## config.mk

```make
export PLATFORM = asap7
export DESIGN_NAME = rr_mux_arbiter
export DESIGN_NICKNAME = d
export VERILOG_FILES = /design/src/rtl/rr_mux_pkg.sv /design/src/rtl/rr_pick_logic.sv /design/src/rtl/rr_mux_arbiter.sv
export SDC_FILE = /design/constraint.sdc
export NUM_CORES = 1
export LEC_CHECK = 0
export BUFFER_PORTS_ARGS = -buffer_cell BUFx4_ASAP7_75t_R
export CORE_MARGIN = 2
export CORE_UTILIZATION = 26
export CORNER = BC
export DETAILED_ROUTE_END_ITERATION = 7
export GPL_TIMING_DRIVEN = 0
export SLEW_MARGIN = 5
export SYNTH_ARGS = -nofsm -noshare
export SYNTH_HDL_FRONTEND = slang
export SYNTH_SLANG_ARGS = --single-unit
export TNS_END_PERCENT = 5
```

## constraint.sdc

```tcl
# times in ps, capacitances in fF
create_clock -name clk -period 341 [get_ports clk]
set_input_delay 34.1 -clock clk [delete_from_list [all_inputs] [get_ports clk]]
set_output_delay 34.1 -clock clk [all_outputs]
set_load 2 [all_outputs]
```

## src/rtl/rr_mux_pkg.sv

```systemverilog
// Shared constants, state encoding and round-robin pick helper for rr_mux_arbiter.
package rr_mux_pkg;

    localparam int NSRC = 4;
    localparam int SELW = 2;

    typedef enum logic {
        EMPTY = 1'b0,
        FULL  = 1'b1
    } state_t;

    typedef struct packed {
        logic            found;
        logic [SELW-1:0] idx;
    } pick_t;

    // Search req starting at ptr, wrapping 3->0; the first set bit wins.
    // The loop runs from the farthest offset down so the nearest one is kept.
    function automatic pick_t rr_pick(input logic [NSRC-1:0] req,
                                      input logic [SELW-1:0] ptr);
        pick_t           r;
        logic [SELW-1:0] k;
        r = '0;
        for (int i = NSRC - 1; i >= 0; i--) begin
            k = ptr + SELW'(i);
            if (req[k]) begin
                r.found = 1'b1;
                r.idx   = k;
            end
        end
        return r;
    endfunction

endpackage

```

## src/rtl/rr_pick_logic.sv

```systemverilog
// Combinational rotate-and-priority-encode: winner index, found flag and one-hot.
module rr_pick_logic
    import rr_mux_pkg::*;
(
    input  logic [NSRC-1:0] req,
    input  logic [SELW-1:0] ptr,
    output logic            found,
    output logic [SELW-1:0] idx,
    output logic [NSRC-1:0] onehot
);

    pick_t pick;

    // Resolve the winner starting the search at the priority pointer.
    always_comb begin
        pick = rr_pick(req, ptr);
    end

    assign found = pick.found;
    assign idx   = pick.idx;

    generate
        for (genvar gi = 0; gi < NSRC; gi++) begin : g_onehot
            assign onehot[gi] = pick.found && (pick.idx == SELW'(gi));
        end
    endgenerate

endmodule

```

## src/rtl/rr_mux_arbiter.sv

```systemverilog
// Round-robin arbiter over four sources feeding a single-entry valid/ready
// output buffer. Optional capture statistics are enabled by RR_GRANT_CNT_EN.
module rr_mux_arbiter
    import rr_mux_pkg::*;
#(
    parameter int WIDTH = 4
) (
    input  logic             clk,
    input  logic             rst,
    input  logic [NSRC-1:0]  req,
    input  logic [WIDTH-1:0] a,
    input  logic [WIDTH-1:0] b,
    input  logic [WIDTH-1:0] c,
    input  logic [WIDTH-1:0] d,
    output logic [NSRC-1:0]  gnt,
    output logic [SELW-1:0]  sel,
    output logic [WIDTH-1:0] out,
    output logic             out_valid,
`ifdef RR_GRANT_CNT_EN
    output logic [15:0]      gnt_cnt,
    output logic             last_src_repeat,
`endif
    input  logic             out_ready
);

    state_t           state_reg;
    logic [SELW-1:0]  ptr_reg;
    logic [SELW-1:0]  sel_reg;
    logic [WIDTH-1:0] out_reg;
    logic             valid_reg;

    logic             found;
    logic [SELW-1:0]  win;
    logic [NSRC-1:0]  win_oh;
    logic             cap;
    logic [WIDTH-1:0] win_data;

    rr_pick_logic u_pick (
        .req    (req),
        .ptr    (ptr_reg),
        .found  (found),
        .idx    (win),
        .onehot (win_oh)
    );

    // A word can be taken when the buffer is empty or is being drained now;
    // reset suppresses capture so gnt stays low while rst is high.
    assign cap = !rst && found && ((state_reg == EMPTY) || out_ready);
    assign gnt = cap ? win_oh : '0;

    // Data multiplexer driven by the current winner.
    always_comb begin
        win_data = a;
        case (win)
            2'd0:    win_data = a;
            2'd1:    win_data = b;
            2'd2:    win_data = c;
            default: win_data = d;
        endcase
    end

    // Buffer FSM, pointer and registered outputs.
    always_ff @(posedge clk) begin
        if (rst) begin
            state_reg <= EMPTY;
            ptr_reg   <= '0;
            sel_reg   <= '0;
            out_reg   <= '0;
            valid_reg <= 1'b0;
        end else begin
            case (state_reg)
                EMPTY: begin
                    if (cap) begin
                        out_reg   <= win_data;
                        sel_reg   <= win;
                        valid_reg <= 1'b1;
                        ptr_reg   <= win + 2'd1;
                        state_reg <= FULL;
                    end
                end
                FULL: begin
                    if (cap) begin
                        out_reg   <= win_data;
                        sel_reg   <= win;
                        valid_reg <= 1'b1;
                        ptr_reg   <= win + 2'd1;
                    end else if (out_ready) begin
                        valid_reg <= 1'b0;
                        state_reg <= EMPTY;
                    end
                end
                default: begin
                    state_reg <= EMPTY;
                    valid_reg <= 1'b0;
                end
            endcase
        end
    end

    assign sel       = sel_reg;
    assign out       = out_reg;
    assign out_valid = valid_reg;

`ifdef RR_GRANT_CNT_EN
    logic [15:0] cnt_reg;
    logic        repeat_reg;
    logic        have_prev_reg;

    // Capture counter (wraps naturally) and same-source-as-last-capture flag.
    always_ff @(posedge clk) begin
        if (rst) begin
            cnt_reg       <= '0;
            repeat_reg    <= 1'b0;
            have_prev_reg <= 1'b0;
        end else if (cap) begin
            cnt_reg       <= cnt_reg + 16'd1;
            repeat_reg    <= have_prev_reg && (win == sel_reg);
            have_prev_reg <= 1'b1;
        end
    end

    assign gnt_cnt         = cnt_reg;
    assign last_src_repeat = repeat_reg;
`endif

endmodule

```

==> results of run 1 <==
logic make-up after synthesis:
group	Yosys count	share of synthesized area [%]
DFF	10	25.8
and+or+nand+nor	16	13.7
xor gates and xnor gates	1	1.42
AOI/OAI and AO/OA	38	47.8
buffers and inverters	19	11.2
Yosys cell counts:
library cell	n	area share, %
AOI221x1	1	1.8
BUFx3	1	0.78
OR2x4	1	1.0
AND3x1	4	3.1
INVx1	13	5.0
AO32x1	3	3.1
OR3x1	1	0.78
BUFx4f	1	1.0
OA21x2	6	5.4
AO31x2	1	2.1
BUFx6f	3	3.9
OAI21x1	3	3.1
NOR2x1	3	2.3
NAND2x1	3	2.3
AO211x2	8	17
DFFHQNx1	10	26
OR4x2	1	1.0
AND2x2	1	0.78
INVx2	1	0.52
OA211x2	13	13
AO21x1	3	2.3
XNOR2x2	1	1.4
OR3x4	2	2.3
critical path: stages (launching register included):
cell	delay [ps]
DFFHQNx1	49
AO21x1	23
NAND2x1	21
OAI21x1	17
BUFx4f	22
AND3x1	14
BUFx4	19
final timing paths:
kind	slack, ps	endpoint
worst min register to register	44	out[3]$_SDFFE_PP0P_
worst max register to register	162	ptr_reg[1]$_SDFFE_PP0P_
worst max-delay path	109	gnt[0]
worst min-delay path	29	ptr_reg[0]$_SDFFE_PP0P_
metal layers:
layer  track usage, %  up-vias  routed length [microns]
M7                  0        -                        0
M6                  0        0                        0
M5               1.74        0                       25
M4               1.87       15                       35
M3               5.42       54                      114
M2               6.38      470                      110
M1                  -      383                        -
through the flow:
stage | power (mW) | setup WS [ps] | area (sq um) | hold slack (ps) | utilization (%)
2_1_floorplan | 0.106 | 165 | 11.3 | 42.1 | -
3_3_place_gp | 0.130 | 126 | 16.0 | 43.2 | 39.4
3_5_place_dp | 0.130 | 125 | 16.0 | 43.7 | 39.4
4_1_cts | 0.165 | 108 | 16.3 | 28.4 | 40.2
5_1_grt | 0.170 | 101 | 16.3 | 27.8 | 40.2
6_report | 0.164 | 109 | 16.3 | 28.9 | 40.2
layout make-up:
type | count | area [sq um] | share of cell area, %
Inverter | 14 | 0.627 | 3.84
Sequential cell | 10 | 2.92 | 17.9
Timing Repair Buffer | 33 | 3.37 | 20.6
Multi-Input combinational cell | 55 | 7.10 | 43.5
Tap cell | 46 | 1.34 | 8.21
Clock buffer | 4 | 0.335 | 2.05
Buffer | 5 | 0.642 | 3.93
power by group through the flow:
stage | clock network [mW] | registers (mW) | logic (mW)
after floorplan | 0 | 0.0558 | 0.0506
after global placement | 0 | 0.0561 | 0.0738
after global routing | 0.0382 | 0.0549 | 0.0767
after detailed placement | 0 | 0.0562 | 0.0743
final | 0.0362 | 0.0547 | 0.0735
after CTS | 0.0363 | 0.0547 | 0.0744
==> flow_summary.yaml, run 1 <==
job:
  maxCapViolations: 0
cells_and_area:
  syn2layout_area_growth_pct: 44.7
  final_net_count: 145
  final_common_cell: "BUFx4"
  drive_above_1_share_pct: 63.6
  largest_reg_flops: 4
  n_antenna_cell: 0
  stdcell_count: 167
  layout_common_cells: "33 x BUFx4, 13 x INVx1, 13 x OA211x2"
  fill_cells: 223
min_path:
  whs_path_depth: 3
  hold_class: "in -> reg"
  min-delay-start: "rst"
placed_design:
  placed_cells: 163
  io_buffers: 33
  dp.final_hpwl_microns: 246
  gp_congestion: 0.496
drt:
  drt_wl_total_microns: 286
  viasPerCell: 5.52
  wire_per_inst_microns: 1.71
  drc: 0
  drt_iter0_drc: 37
  dr.pass1.iters: 4
  vias: 922
  antenna_left: 0
floorplanning:
  dieArea_sq_um: 112
  initial_utilization_pct: 27.8
  rows: 23
  io_pins: 34
  die_w_microns: 10.6
  coreArea_sq_um: 40.6
  die_h_microns: 10.6
sta:
  rsz0062_at_grt: "false"
  setup_tns_ps: 0
  period_share_pct: 68.1
  finalSetupViolations: 0
  max-slew-margin-rel_pct: 84.5
  drv_slew: 0
  period_needed_ps: 232
  tightest_slew_ps: 49.5
  finClkSkew_ps: 1.77
  max_freq_ghz: 4.31
  hold_viol: 0
clocking:
  numClockSinks: 10
  root_buffer: "BUFx2"
  cts_resized: 0
  cts_buffers: 3
  cts_setup_buffers: 0
  htreeDepth: 1
  clk_latency_ps: 30
  max-clock-path-buffers: 2
  hold_buffers: 0
  cts_tree: "built"
  clk_pin_slew_ps: 16
power_and_ir_drop:
  vdd_drop_max_v: 0.00210
  p_leak_nw: 9.47
  share_comb_of_total_power_pct: 44.7
  pwr-share-seq_pct: 33.3
  powerDensity_nw_per_um2: 10100
  internal_power_mw: 0.113
  p_sw_share_pct: 31.3
  clkPwrFrac_pct: 22.0
  power_switching_mw: 0.0514
worst_setup_path:
  reg2reg_depth: 6
  worstPathRequired_ps: 307
  arrival_ps: 198
  endpoint_kind: "output port"
  critical_path.max_fanout: 10
  start_kind: "register"
  criticalPathCategory: "reg -> out"
  r2r-start: "ptr_reg[0]$_SDFFE_PP0P_"
  crit_start: "ptr_reg[0]$_SDFFE_PP0P_"
synth:
  synth_cells: 84
  yosysWarnings: 1
  ys_seq_elements: 10
  synth_cell_types: 23
  synth_fp_nets: 107
  syn_area_sq_um: 11.3
  syn_area_per_cell_sq_um: 0.134
  synth_seq_area_share_pct: 25.8
global_route:
  grt_usage_pct: 3.12
  overflow: 0
  grt_pass1_vias: 894
  grt_pass1_wl_microns: 442
  grt_max_degree: 11
outcome:
  status: "completed"
(Power assumes the default switching activity.)
==> inputs of run 2 (changes only) <==
- ABC_AREA: not set -> 1
- clock period: 341 -> 220 ps (I/O delays scaled with it)
==> run 2 against run 1 <==
The flow now finishes with violations (negative setup slack). Register-to-register slack lost 190 ps. Via count grew 43%. Flip-flop and latch count did not move. Critical path type unchanged. Largest cell class unchanged.
==> flow_summary.yaml, run 2 <==
outcome:
  violations: "negative setup slack"
  status: "complete, but fails checks"
cells_and_area:
  layout_common_cells: "28 x BUFx4, 23 x BUFx3, 22 x INVx1"
  largest_reg_flops: 4
  final_util_pct: 43.1
  drive_above_1_share_pct: 50.5
  n_antenna_cell: 0
  syn2layout_area_growth_pct: 58.4
  final_common_cell: "BUFx4"
  final_net_count: 240
  final_area_sq_um: 25.2
clocking:
  cts_buffers: 3
  cts_tree: "built"
  numClockSinks: 10
  root_buffer: "BUFx2"
  htreeDepth: 1
  clk_latency_ps: 29
  max-clock-path-buffers: 2
  clk_pin_slew_ps: 15
sta:
  worst_slack_ps: -46.6
  setup_tns_ps: -343
  period_share_pct: 121
  finalSetupViolations: 12
  rsz0062_at_grt: "true"
  hold_viol: 0
  max-slew-margin-rel_pct: 83.3
  period_needed_ps: 267
  finClkSkew_ps: 1.98
  max_freq_ghz: 3.75
  tightest_slew_ps: 53.5
  drv_slew: 0
floorplanning:
  io_pins: 34
  rows: 28
  initial_utilization_pct: 27.2
  die_w_microns: 11.8
  dieArea_sq_um: 140
  die_h_microns: 11.8
  coreArea_sq_um: 58.4
worst_setup_path:
  rrSetupSlack_ps: -26
  endpoint_kind: "output port"
  critical_path.max_fanout: 5
  r2r-end: "out[2]$_SDFFE_PP0P_"
  arrival_ps: 245
  reg2reg_depth: 12
  r2r-start: "ptr_reg[0]$_SDFFE_PP0P_"
  criticalPathCategory: "reg -> out"
  start_kind: "register"
  worstPathRequired_ps: 198
drt:
  drt_iter0_drc: 22
  dr.pass1.iters: 2
  viasPerCell: 4.86
  antenna_left: 0
  drt_wl_total_microns: 351
  wire_per_inst_microns: 1.29
  wl_m3_microns: 148
  vias: 1322
  m4_wirelength_microns: 28
  drc: 0
  m2Wirelength_microns: 139
synth:
  async_flop_share_pct: 0
  yosys.area.top_type: "DFFHQNx1"
  synth_flop_cell: "DFFHQNx1"
  synth_seq_area_share_pct: 18.3
  syn_area_sq_um: 15.9
  netlist_top_cells_count: "25 x NAND2x1, 24 x INVx1, 22 x NOR2x1"
  synth_top_area_share_pct: 18.3
  synth_area_leaders: "DFFHQNx1 18%, NAND2x1 14%, OAI21x1 13%"
  synth_fp_nets: 173
  syn_area_per_cell_sq_um: 0.106
  yosysMostFrequentCell: "NAND2x1"
  synth_cell_types: 20
  ys_seq_elements: 10
  yosysWarnings: 1
  synth_cells: 150
min_path:
  min_to: "ptr_reg[1]$_SDFFE_PP0P_"
  whs_path_depth: 2
  min-delay-start: "rst"
  hold_class: "in -> reg"
global_route:
  overflow: 0
  grt_pass1_wl_microns: 591
  grt_max_degree: 10
  grt_usage_pct: 3.28
  grt_pass1_vias: 1307
placed_design:
  place_area_sq_um: 20.9
  dp.final_hpwl_microns: 292
  gp_congestion: 0.525
  io_buffers: 32
job:
  maxCapViolations: 0
[run 2: changes by cell type in the layout (fill, tap and decap cells not counted), moves of 8 or more]
cell,previous run,this run
AO211x2,8,0
BUFx3,1,23
NOR2x2,0,11
OA211x2,13,0
BUFx6f,3,11
NAND2x1,3,19
OAI21x1,3,18
INVx1,13,22
AOI21x1,0,14
NAND2x2,0,9
NOR2x1,3,17
[run 2: critical path, cell delays in order (launching register included)]
cell,delay [ps]
DFFHQNx2,53
XNOR2x2,35
INVx3,12
NOR2x2,12
NOR2x2,11
AND3x1,21
AO21x1,16
BUFx6f,15
BUFx6f,13
NOR2x2,9
BUFx6f,13
[run 2: kinds of logic after synthesis]
kind of cell	after synthesis	share of synthesized area, %
AND/OR/NAND/NOR	70	43.0
AO/OA/AOI/OAI	36	25.7
buffers and inverters	33	11.9
flip-flops	10	18.3
XOR/XNOR	1	1.01
[run 2: layout make-up]
| class | instances | area, sq um |
|---|---|---|
| fillers | 317 | 33.2 |
| multi-input cells | 107 | 11.8 |
| repair buffers | 62 | 6.42 |
| flip-flops and latches | 10 | 2.93 |
| well taps | 56 | 1.63 |
| inverters | 29 | 1.44 |
| plain buffers | 4 | 0.627 |
| clock buffers | 4 | 0.335 |
[run 2: what timing repair did]
item,CTS,global route
setup buffers,27,2
endpoints found under the setup margin,12,13
hold buffers,0,0
gates resized for setup,25,6
pin swaps,27,13
gates cloned,1,0
[run 2: stage by stage]
step / setup slack (ps) / instances / hold slack (ps)
after floorplan: -9.04 / 150 / 25.8
after global placement: -41.7 / 238 / 41.9
after detailed placement: -41.1 / 238 / 42.4
after CTS: -48.6 / 270 / 8.70
after global routing: -56.6 / 272 / 8.68
final: -46.6 / 272 / 9.54
[run 2: metal layers]
metal | part of all wire (%) | track usage, %
M2 | 40 | 7.21
M4 | 8.0 | 1.01
M3 | 42 | 5.48
M6 | 0 | 0
M7 | 0 | 0
M5 | 9.7 | 2.61
[run 2: how the worst max path moves through the flow]
stage                                  from                   to  slack, ps
floorplan           ptr_reg[0]$_SDFFE_PP0P_  sel[1]$_SDFFE_PP0P_         -9
global placement    ptr_reg[0]$_SDFFE_PP0P_               gnt[3]        -42
detailed placement  ptr_reg[0]$_SDFFE_PP0P_               gnt[3]        -41
CTS                 ptr_reg[0]$_SDFFE_PP0P_               gnt[2]        -49
global route        ptr_reg[0]$_SDFFE_PP0P_               gnt[2]        -57
finish              ptr_reg[0]$_SDFFE_PP0P_               gnt[1]        -47
Power of run 2 is left out: the tool's default activity adds up to more than one toggle a clock period on the data nets, which glitch-free logic cannot reach.
